`src/rtl/factorial_sum_seq_pkg.sv`:
```
// Shared definitions for the factorial-sum sequencer: default widths and FSM state encoding.
package factorial_sum_seq_pkg;

  localparam int DEF_WIDTH   = 32;
  localparam int DEF_N_WIDTH = 4;

  typedef enum logic [1:0] {
    ST_IDLE = 2'd0,
    ST_RUN  = 2'd1,
    ST_DONE = 2'd2
  } state_t;

endpackage

```
`src/rtl/factorial_sum_seq_rise_detect.sv`:
```
// Rising-edge detector for the slow clk_div square wave, sampled in the clk domain.
module factorial_sum_seq_rise_detect (
  input  logic clk,
  input  logic rst,
  input  logic d,
  output logic pulse
);

  logic q;

  // Resetting to 1 keeps a clk_div that is already high at reset release from looking like an edge.
  always_ff @(posedge clk) begin
    if (rst) q <= 1'b1;
    else     q <= d;
  end

  assign pulse = d & ~q;

endmodule

```
`src/rtl/factorial_sum_seq.sv`:
```
// Sums 1!+..+n!, one term per rising edge of clk_div; start/done handshake with control logic.
// state   | meaning
// IDLE    | waiting for start; results from the last run held
// RUN     | accumulating one term per clk_div rising edge
// DONE    | one-cycle done pulse, then back to IDLE
module factorial_sum_seq
  import factorial_sum_seq_pkg::*;
#(
  parameter int WIDTH   = DEF_WIDTH,
  parameter int N_WIDTH = DEF_N_WIDTH
) (
  input  logic               clk,
  input  logic               rst,
  input  logic               clk_div,
  input  logic               start,
  input  logic [N_WIDTH-1:0] n,
  output logic               busy,
  output logic               done,
  output logic [N_WIDTH-1:0] k,
  output logic [WIDTH-1:0]   fact,
  output logic [WIDTH-1:0]   sum,
  output logic               overflow
);

  state_t state, state_next;

  logic                       step;
  logic                       load;
  logic                       advance;
  logic [N_WIDTH-1:0]         n_r;
  logic [N_WIDTH-1:0]         k_inc;
  logic [WIDTH+N_WIDTH-1:0]   prod_full;
  logic [WIDTH:0]             sum_full;
  logic                       prod_ovf;

  factorial_sum_seq_rise_detect u_rise (
    .clk   (clk),
    .rst   (rst),
    .d     (clk_div),
    .pulse (step)
  );

  always_ff @(posedge clk) begin
    if (rst) state <= ST_IDLE;
    else     state <= state_next;
  end

  // A step arriving in IDLE is simply not consumed, so start wins over a coincident edge.
  always_comb begin
    state_next = state;
    load       = 1'b0;
    advance    = 1'b0;
    busy       = 1'b0;
    done       = 1'b0;
    case (state)
      ST_IDLE: begin
        if (start) begin
          load       = 1'b1;
          state_next = (n == '0) ? ST_DONE : ST_RUN;
        end
      end
      ST_RUN: begin
        busy = 1'b1;
        if (step) begin
          advance = 1'b1;
          if (k_inc == n_r) state_next = ST_DONE;
        end
      end
      ST_DONE: begin
        done       = 1'b1;
        state_next = ST_IDLE;
      end
      default: state_next = ST_IDLE;
    endcase
  end

  assign k_inc     = k + 1'b1;
  assign prod_full = {{N_WIDTH{1'b0}}, fact} * {{WIDTH{1'b0}}, k_inc};
  assign prod_ovf  = |prod_full[WIDTH+N_WIDTH-1:WIDTH];
  assign sum_full  = {1'b0, sum} + {1'b0, prod_full[WIDTH-1:0]};

  always_ff @(posedge clk) begin
    if (rst) begin
      n_r      <= '0;
      k        <= '0;
      fact     <= WIDTH'(1);
      sum      <= '0;
      overflow <= 1'b0;
    end else if (load) begin
      n_r      <= n;
      k        <= '0;
      fact     <= WIDTH'(1);
      sum      <= '0;
      overflow <= 1'b0;
    end else if (advance) begin
      k        <= k_inc;
      fact     <= prod_full[WIDTH-1:0];
      sum      <= sum_full[WIDTH-1:0];
      overflow <= overflow | prod_ovf | sum_full[WIDTH];
    end
  end

endmodule

```
`config.mk`:
```
export PLATFORM = asap7
export DESIGN_NAME = factorial_sum_seq
export DESIGN_NICKNAME = d
export VERILOG_FILES = /design/src/rtl/factorial_sum_seq_pkg.sv /design/src/rtl/factorial_sum_seq_rise_detect.sv /design/src/rtl/factorial_sum_seq.sv
export SDC_FILE = /design/constraint.sdc
export NUM_CORES = 1
export LEC_CHECK = 0
export ABC_CLOCK_PERIOD_IN_PS = 1440
export BUFFER_PORTS_ARGS = -buffer_cell BUFx2_ASAP7_75t_R
export CAP_MARGIN = 5
export CORE_ASPECT_RATIO = 0.8
export CORE_MARGIN = 1
export CORE_UTILIZATION = 68
export CORNER = TC
export DETAILED_ROUTE_END_ITERATION = 12
export PLACE_DENSITY_LB_ADDON = 0.3
export SETUP_SLACK_MARGIN = 50.0
export SYNTH_ARGS = -nofsm -noshare
export SYNTH_HDL_FRONTEND = slang
export SYNTH_SLANG_ARGS = --single-unit
export TNS_END_PERCENT = 50
```
`constraint.sdc`:
```
# times in ps, capacitances in fF
create_clock -name clk -period 1440 [get_ports clk]
set_input_delay 144 -clock clk [delete_from_list [all_inputs] [get_ports clk]]
set_output_delay 144 -clock clk [all_outputs]
set_load 1 [all_outputs]
```
==> summary.md, run 1 <==
| Metric | Value |
|---|---|
| Outcome | complete, no violations |
| Post-synth top area share | roughly 14% |
| Final Max Slew Viols | 0 |
| WP data required | 1496 ps |
| Synth Area per Inst | approximately 0.12 um2 |
| Die width | about 19 um |
| Worst path bufs/invs | 1 |
| Critical Path, Cell by Cell | XNOR2x2 > NOR2x1 > XNOR2x2 > XNOR2x2 > FAx1 > INVx1 > FAx1 > OR2x2 > NAND2x1 > AO221x1 > AOI22x1 > OA211x2 > OA21x2 > OA31x2 > AO211x2 > AO21x2 > OR4x1 > NAND3x1 > AO31x2 > AND3x1 |
| Wl on M2 | 1200 um |
| Routability Congestion | 0.625 |
| Clock sinks | 76 |
| Worst EP arrival | 1143 ps |
| Most used cell, CP | XNOR2x2 |
| CP Max Fanout | 31 |
| Longest Clk Path Bufs | 2 |
| Worst hold path class | reg -> reg |
| WL/cell | 2.16 um |
| CTS Buf Count | 9 |
| Die Height | 15.7 um |
| Total Neg Setup Slack | 0 ps |
| Launch point of the worst hold path | state[1] |
| Worst slew pin tran | 259 ps |
| Top delay family on crit path | adder cells |
| LEAKAGE | 178 nW |
| Crit start category | flip-flop |
| CP Capture Type | flip-flop |
| Top FF cell, synth | DFFHQNx1 |
| Fin. Hold Viols | 0 |
| Share of layout cells above drive strength 1 | 42.3% |
| Number of synthesized register bits | 76 |
| Non-Filler Instances | 1525 |
| Final period util | ~76% |
| Combinational cell fraction of total power | 14.4% |
| Async S/R FF share, synth | 0% |
| Crit path launch | k[0] |
| FMAX | 919 MHz |
| M2 Use GR | 32.1% |
| GRT overflow | 0 |
| Core area | around 230 um2 |
| GR Util M3 | 27.8% |
| DRT Wirelength | 3300 um |
| Leading area contributor after synthesis | DFFHQNx1 |
| NumNets Final | roughly 1500 |
| Final ANT Viol Nets | 0 |
| Sw Share | a little under a third |
| Number of global-route vias before repair | 11100 |
| CTS H-tree depth | 3 |
| DRC viols | 0 |
| Slowest-stage cell, CP | FAx1 |
| Post-CTS Resized | 0 |
| Routed via count | 12400 |
| Drt pass-1 iters | 4 |
| CTS Root Cell | BUFx4 |
| Power per cell area | 750 nW/um2 |
| Clock Power Share | 33.6% |
| Die ar. | 302 um2 |
| Final setup fails | 0 |
| Cells after DPL | approximately 1500 |
| GR Layer Usage M4 | 2.14% |
| Initial Util | between 60% and 70% |
| Flop pwr share | between 50% and 60% |
| Post-DP HPWL | 2560 um |
| Top-Level Pins | 79 |
| First-pass GRT wire length | 5320 um |
| Largest net degree at the start of global routing | 65 |
| Sequential share of the synthesized area | 13.8% |
| Post-Syn Area | 160 um2 |
| CP max stage delay | 137 ps |
| Setup Buffers After CTS | 0 |
| VDD IR-drop max | 501 uV |
| Synth Warn # | 1 |
| Post-CTS Hold Fix Bufs | 0 |
| Multi-input logic area | 127 um2 |
| Reg2reg start | k[0] |
| GR peak layer | M2 |
| Min cycle time layout | 1088 ps |
| Via/cell ratio | 8.13 |
| GR Util All Layers | 13.3% |
| 1st-iter DRT viols | 385 |
| Syn Nets | 1445 |
| Cell Rows | 50 |
| Slew headroom | 19.1% |
| Reg area | 22.2 um2 |
| CTS tree | built |
| Syn Inst Count | 1378 |
| Clk Latency, worst-skew pair | 69 ps |
| Distinct cells, synth | 45 |
| Antenna diodes | 0 |
| DR WL M3 | approximately 1700 um |
| Switching pwr | 0.0000392 W |
| Reg clk slew, reported paths | between 20 and 30 ps |
| Top cells by area, synth | DFFHQNx1 14%, XNOR2x2 9.8%, FAx1 7.5% |
| RSZ-0062 raised after global routing | false |
| Clock skew | 5.64 ps |
| P_int | 0.0000860 W |
| Filler cell count | 1244 |
| Area added between synthesis and finish | 4.32% |
| CP Class | reg -> reg |
| DR WL M4 | between 300 and 400 um |
| Final core utilization | 72.4% |
| Maximum capacitance violations | 0 |
| IO Port Bufs | 78 |
[area by class of cell]
cell class,instances,share of cell area (%)
timing repair buffer,84,3.71
tap,100,1.74
inverter,153,4.01
sequential,76,13.2
clock inverter,6,0.462
multi-input combinational,1096,76.2
clock buffer,10,0.619
[final timing paths]
check | slack [ps] | end | depth (start not counted)
worst max-delay path | 352 | sum[28] | 20
worst max register to register | 352 | sum[28] | 20
worst min-delay path | 63 | state[1] | 1
worst min register to register | 63 | state[1] | 1
[cell usage after synthesis, drive strengths merged, types with 8 or more instances]
cell and instances:
AOI211 8, FA 59, OA21 47, AND4 17
OR3 68, XOR2 36, OR4 21, OA31 10
XNOR2 101, OA211 73, AOI21 21, DFFHQN 76
NAND3 9, BUF 53, AO211 15, OAI21 36
OR2 60, MAJ 46, AO21 50, NOR2 114
AND2 104, AND3 55, INV 153, NAND2 102
[sequential cells by signal (all words and copies together) (netlist names)]
name      flops
k             4
fact         32
state         2
sum          32
overflow      1
u_rise.q      1
n_r           4
[power by group through the flow]
stage	combinational (W)	clock, W	sequential [W]
final	0.0000181	0.0000421	0.0000652
after global routing	0.0000189	0.0000447	0.0000653
after CTS	0.0000180	0.0000423	0.0000652
after detailed placement	0.0000179	0	0.0000679
after global placement	0.0000178	0	0.0000679
after floorplan	0.0000156	0	0.0000676
[cell families (layout without fill, tap and decap cells)]
kind of cell               Yosys count  after routing  synth area share [%]
and+or+nand+nor                    561            561                  31.7
AOI/OAI and AO/OA                  293            293                  22.8
buffers and inverters              206            253                  6.68
xor gates and xnor gates           137            137                  13.7
adders and majority gates          105            105                  11.3
DFF                                 76             76                  13.8
[metrics by stage]
stage	total power, W	instance area (um2)	setup WS, ps	hold slack [ps]
CTS	0.000126	167	368	63.4
global route	0.000129	167	325	66.0
detailed placement	0.0000859	165	368	62.9
global placement	0.0000857	165	391	62.6
finish	0.000125	167	352	63.4
floorplan	0.0000832	160	472	59.8
[per-layer routing]
layer / part of all wire, % / vias to the layer above
M4: 11 / 71
M6: 0 / 0
M7: 0 / -
M5: 1.9 / 2
M3: 50 / 844
M2: 36 / 6853
M1: - / 4626
[layout by cell type (no fill, tap or decap), types with 36 or more instances in the layout]
cell,count
DFFHQNx1,76
OR2x2,60
OR3x1,68
AND3x1,54
OA211x2,73
INVx1,152
OAI21x1,36
AND2x2,103
BUFx2,78
NAND2x1,102
AO21x1,47
NOR2x1,114
MAJx2,46
XNOR2x2,98
FAx1,59
OA21x2,47
Power figures use the tool's default switching activity.
==> inputs of run 2 (changes only) <==
Settings changed: ABC_CLOCK_PERIOD_IN_PS 1440 to 1070, CORE_UTILIZATION 68 to 63.
Clock period 1440 ps to 1070 ps, I/O delays scaled along.
==> run 2 against run 1 <==
Compared with the run above: combinational power is 35% higher; final area is 0.42% higher; non-clock buffer count is 2 higher; clock power is 52% higher; die area is 7.0% higher; fmax is 10% higher; sequential share of layout area hardly changed; cell count is 0.33% higher.
==> summary.md, run 2 (same netlist as run 1, synthesis figures left out) <==
| Metric | Value |
|---|---|
| Crit start category | flip-flop |
| Flop pwr share | 49.8% |
| CTS Root Cell | BUFx4 |
| Antenna diodes | 0 |
| LEAKAGE | 180 nW |
| Share of layout cells above drive strength 1 | 42.4% |
| IO Port Bufs | 78 |
| Routability Congestion | 0.618 |
| Sw Share | 29.9% |
| Clock Power Share | 36.2% |
| P_int | 0.000123 W |
| CP Max Fanout | 19 |
| DRT Wirelength | between 3000 and 4000 um |
| CTS H-tree depth | 3 |
| VDD IR-drop max | between 800 and 900 uV |
| Drt pass-1 iters | 4 |
| Post-DP HPWL | between 2000 and 3000 um |
| Area added between synthesis and finish | 4.76% |
| Top flop regs | fact: 32 flops, sum: 32 flops |
| Die ar. | 323 um2 |
| Outcome | complete, no violations |
| 1st-iter DRT viols | 326 |
| Die Height | ~16 um |
| Fin. Hold Viols | 0 |
| CTS tree | built |
| Final period util | 92.4% |
| Filler cell count | 1428 |
| Commonest non-fill, non-tap cells in the layout | 152 x INVx1, 114 x NOR2x1, 103 x AND2x2 |
| GR Util All Layers | 12.7% |
| WP data required | 1128 ps |
| RSZ-0062 raised after global routing | false |
| Most common cell after layout, fill and taps aside | INVx1 |
| NumNets Final | about 1500 |
| Worst EP arrival | around 1000 ps |
| Maximum capacitance violations | 0 |
| Power per cell area | 1050 nW/um2 |
| Routed via count | 12300 |
| Clock sinks | 76 |
| Clk Latency, worst-skew pair | 68 ps |
| Final Max Slew Viols | 0 |
| Final WS setup | 81.1 ps |
| Largest net degree at the start of global routing | 65 |
| Final setup fails | 0 |
| Setup Buffers After CTS | 0 |
| Post-CTS Resized | 0 |
| Worst hold path class | in -> reg |
| CP Capture Type | flip-flop |
| DRC viols | 0 |
| WL/cell | approximately 2.2 um |
| GRT overflow | 0 |
| Longest Clk Path Bufs | 2 |
| Clock skew | 5.56 ps |
| First-pass GRT wire length | 5410 um |
| CP Class | reg -> reg |
| Slew headroom | 29.8% |
| Final ANT Viol Nets | 0 |
| Via/cell ratio | 8.03 |
| Switching pwr | between 0.00005 and 0.00006 W |
| Total Neg Setup Slack | 0 ps |
| Top-Level Pins | 79 |
| Placement Setup Slack | 89.6 ps |
| Die width | 19.8 um |
| Min cycle time layout | 989 ps |
| Combinational cell fraction of total power | between 10% and 20% |
| Worst slew pin tran | roughly 220 ps |
| Core area | between 200 and 250 um2 |
| Cell Rows | 52 |
| Reg clk slew, reported paths | 31 ps |
| CTS Buf Count | 9 |
| Initial Util | between 60 and 70% |
| FMAX | 1010 MHz |
| Number of global-route vias before repair | 11200 |
| Post-CTS Hold Fix Bufs | 0 |
[run 2: changes by cell type in the layout (fill, tap and decap cells not counted)]
cell | previous run | this run
INVx5 | 3 | 0
BUFx6f | 0 | 2
INVx6 | 0 | 2
BUFx24 | 0 | 1
BUFx4f | 1 | 0
CKINVDCx5p33 | 1 | 0
CKINVDCx6p67 | 0 | 1
DFFHQNx1 | 76 | 75
DFFHQNx2 | 0 | 1
[run 2: worst paths after layout]
kind,slack [ps],cells after the start,startpoint,endpoint
setup / recovery,81,20,k[1],sum[29]
hold / removal,50,2,rst,state[0]
setup reg to reg,81,20,k[1],sum[29]
hold reg to reg,65,1,state[1],state[1]
[run 2: critical path: stages, from the launching register on]
cell and delay [ps]:
DFFHQNx1 89, OR3x1 43, XNOR2x2 68, NOR2x1 37, FAx1 51, INVx1 19, FAx1 131, XOR2x2 74
AND4x1 40, AOI211x1 40, OA211x2 52, OAI21x1 27, XNOR2x2 49, XNOR2x2 33, NAND3x1 15, OR3x1 36
OR3x1 30, OA211x2 43, NAND2x1 24, AND5x1 43, AO21x2 18
[run 2: stage by stage]
step | util [%] | power (W) | instance area [um2] | hold slack [ps] | cells
final | 67.3 | 0.000176 | 168 | 50.0 | 1530
after global routing | 67.3 | 0.000181 | 168 | 45.0 | 1530
after CTS | 67.3 | 0.000176 | 168 | 47.6 | 1530
after detailed placement | 66.5 | 0.000116 | 166 | 63.2 | 1515
after global placement | 66.5 | 0.000115 | 166 | 62.5 | 1515
after floorplan | - | 0.000112 | 160 | 59.8 | 1378
[run 2: layout make-up]
class | instances | area, um2 | share of cell area [%]
multi-input combinational | 1096 | 127 | 75.9
sequential | 76 | 22.2 | 13.2
inverter | 153 | 6.71 | 3.99
timing repair buffer | 86 | 6.50 | 3.87
tap | 104 | 3.03 | 1.81
clock buffer | 10 | 1.36 | 0.807
clock inverter | 5 | 0.729 | 0.434
[run 2: metal layers]
layer / GRT usage [%] / routed length [um]
M2: 30.3 / 1250
M3: 26.5 / 1680
M4: 2.62 / 363
M5: 1.87 / 57
M6: 0 / 0
M7: 0 / 0
[run 2: power groups by stage]
| stage | clock [W] | sequential (W) | combinational (W) |
|---|---|---|---|
| floorplan | 0 | 0.0000910 | 0.0000209 |
| global placement | 0 | 0.0000914 | 0.0000241 |
| detailed placement | 0 | 0.0000914 | 0.0000243 |
| CTS | 0.0000644 | 0.0000877 | 0.0000244 |
| global route | 0.0000674 | 0.0000878 | 0.0000256 |
| finish | 0.0000638 | 0.0000877 | 0.0000245 |
==> inputs of run 3 (changes only) <==
Settings changed: BUFFER_PORTS_ARGS -buffer_cell BUFx2_ASAP7_75t_R to default, CORE_UTILIZATION 63 to 65, DONT_BUFFER_PORTS from default to 1.
==> run 3 against run 2 <==
Compared with the run above: die area fell by 2.7%; routed wire length fell by 1.2%; combinational power fell by 7%; cell count fell by 4.9%; first-iteration DRC count rose by 4.6%; count of clock-buffer cells in the layout rose by 2; hold slack got worse by 27 ps; non-clock buffer count fell by 74; largest cell class unchanged; largest power group unchanged.
==> summary.md, run 3 (same netlist as run 1, synthesis figures left out) <==
| Metric | Value |
|---|---|
| Launch point of the worst hold path | rst |
| Slew headroom | 27.2% |
| CTS tree | built |
| Crit start category | flip-flop |
| Worst Hold End | state[0] |
| CP Max Fanout | 21 |
| Slowest-stage cell, CP | FAx1 |
| Setup Buffers After CTS | 0 |
| CTS Root Cell | BUFx4 |
| Routability Congestion | 0.617 |
| Top flop regs | fact: 32 flops, sum: 32 flops |
| Clk Latency, worst-skew pair | 70 ps |
| Worst hold path class | in -> reg |
| Filler cell count | 1360 |
| Post-CTS Resized | 0 |
| Placement Setup Slack | 77.6 ps |
| R2R Setup Slk | 76 ps |
| NumNets Final | 1415 |
| Longest Clk Path Bufs | 2 |
| Number of global-route vias before repair | 10600 |
| Final WS setup | around 76 ps |
| Clock Power Share | 40.7% |
| Final period util | 92.9% |
| Die ar. | 314 um2 |
| Reg2Reg Capture Point | sum[30] |
| Share of layout cells above drive strength 1 | between 30% and 40% |
| CTS Buf Count | 9 |
| Commonest non-fill, non-tap cells in the layout | 152 x INVx1, 114 x NOR2x1, 103 x AND2x2 |
| Die width | 19.6 um |
| CP Class | reg -> reg |
| Cell Rows | 51 |
| Flop pwr share | a little under half |
| Reg clk slew, reported paths | 34 ps |
| GR Util All Layers | 12.7% |
| R2R depth | 21 |
| Drt pass-1 iters | 4 |
| Min cycle time layout | 994 ps |
| LEAKAGE | roughly 170 nW |
| Critical Path, Cell by Cell | OR3x1 > XNOR2x2 > BUFx3 > NOR2x1 > FAx1 > INVx1 > FAx1 > XOR2x2 > AND4x1 > AND3x1 > AND3x1 > AO32x1 > AO211x2 > AO21x1 > AO32x1 > OA31x2 > AND2x2 > OA211x2 > OR3x1 > AND4x1 > AO21x1 |
| DRC viols | 0 |
| Top-Level Pins | 79 |
| 1st-iter DRT viols | 341 |
| CP max stage delay | 111 ps |
| WL/cell | between 2 and 2.5 um |
| Switching pwr | around 0.000053 W |
| Total Neg Setup Slack | 0 ps |
| Initial Util | 66.6% |
| Post-DP HPWL | 2600 um |
| FMAX | 1010 MHz |
| Worst slew pin tran | 233 ps |
| VDD IR-drop max | between 600 and 700 uV |
| Worst EP arrival | 1053 ps |
| Final setup fails | 0 |
| Sw Share | 28.5% |
| CP Capture Type | flip-flop |
| GRT overflow | 0 |
| Die Height | 16.0 um |
| Antenna diodes | 0 |
| WP data required | 1130 ps |
| Clock sinks | 76 |
| Largest net degree at the start of global routing | 65 |
| Outcome | complete, no violations |
| Area added between synthesis and finish | 1.80% |
| Hold depth | 1 |
| CTS H-tree depth | 3 |
| Reg2reg start | k[0] |
| Routed via count | ~12000 |
| IO Port Bufs | 0 |
| Fin. Hold Viols | 0 |
| Clock skew | 6.98 ps |
| Final Max Slew Viols | 0 |
| Via/cell ratio | ~8.2 |
| RSZ-0062 raised after global routing | true |
| Most common cell after layout, fill and taps aside | INVx1 |
| Core area | 241 um2 |
| Maximum capacitance violations | 0 |
| Post-CTS Hold Fix Bufs | 0 |
| Final ANT Viol Nets | 0 |
| P_int | 0.000133 W |
| First-pass GRT wire length | 5260 um |
| DRT Wirelength | roughly 3300 um |
| Combinational cell fraction of total power | between 10% and 20% |
| Power per cell area | 1140 nW/um2 |
run 3: cell types whose count changed in the layout (fill, tap and decap cells not counted), sizes merged:
cell / before / now
BUF: 96 / 24
CKINVDC: 1 / 2
INV: 157 / 155
run 3: power groups by stage:
stage | clock [W] | combinational (W) | sequential (W)
4_1_cts | 0.0000766 | 0.0000227 | 0.0000877
2_1_floorplan | 0 | 0.0000209 | 0.0000910
3_5_place_dp | 0 | 0.0000226 | 0.0000915
3_3_place_gp | 0 | 0.0000224 | 0.0000914
6_report | 0.0000758 | 0.0000229 | 0.0000877
5_1_grt | 0.0000791 | 0.0000239 | 0.0000878
run 3: metal layers:
metal / global-route usage (%) / wire length [um]
M2: 30.7 / 1220
M3: 25.6 / 1610
M4: 3.18 / 405
M5: 2.07 / 68
M6: 0 / 0
M7: 0 / 0
run 3: worst max path at each step:
stage / depth (start not counted) / end / from / slack (ps)
3_3_place_gp: 21 / sum[30] / k[0] / 78
2_1_floorplan: 25 / sum[28] / k[0] / 102
4_1_cts: 21 / sum[30] / k[0] / 73
6_report: 21 / sum[30] / k[0] / 76
3_5_place_dp: 21 / sum[30] / k[0] / 78
5_1_grt: 21 / sum[30] / k[0] / 48
run 3: cell type report:
| class | instances | area [um2] | share of cell area (%) |
|---|---|---|---|
| Sequential cell | 76 | 22.2 | 13.6 |
| Tap cell | 102 | 2.97 | 1.82 |
| Clock buffer | 12 | 1.91 | 1.17 |
| Multi-Input combinational cell | 1096 | 127 | 78.1 |
| Clock inverter | 4 | 0.889 | 0.545 |
| Timing Repair Buffer | 12 | 1.11 | 0.679 |
| Inverter | 153 | 6.71 | 4.11 |
run 3: stage by stage:
stage | cells | cell area [um2] | power, W | hold slack, ps | util, %
after global routing | 1455 | 163 | 0.000191 | 18.2 | 67.8
after detailed placement | 1435 | 160 | 0.000114 | 62.8 | 66.4
after floorplan | 1378 | 160 | 0.000112 | 59.8 | -
after CTS | 1451 | 163 | 0.000187 | 22.9 | 67.6
final | 1455 | 163 | 0.000186 | 22.7 | 67.8
after global placement | 1435 | 160 | 0.000114 | 62.6 | 66.4
run 3: critical path: cells and delay by family, from the launching register on:
family | cells | cell delay (ps)
compound gates | 7 | 224
simple gates | 8 | 279
fa+ha+maj | 2 | 152
flops | 1 | 101
buf+inv | 2 | 78
xor+xnor | 2 | 131
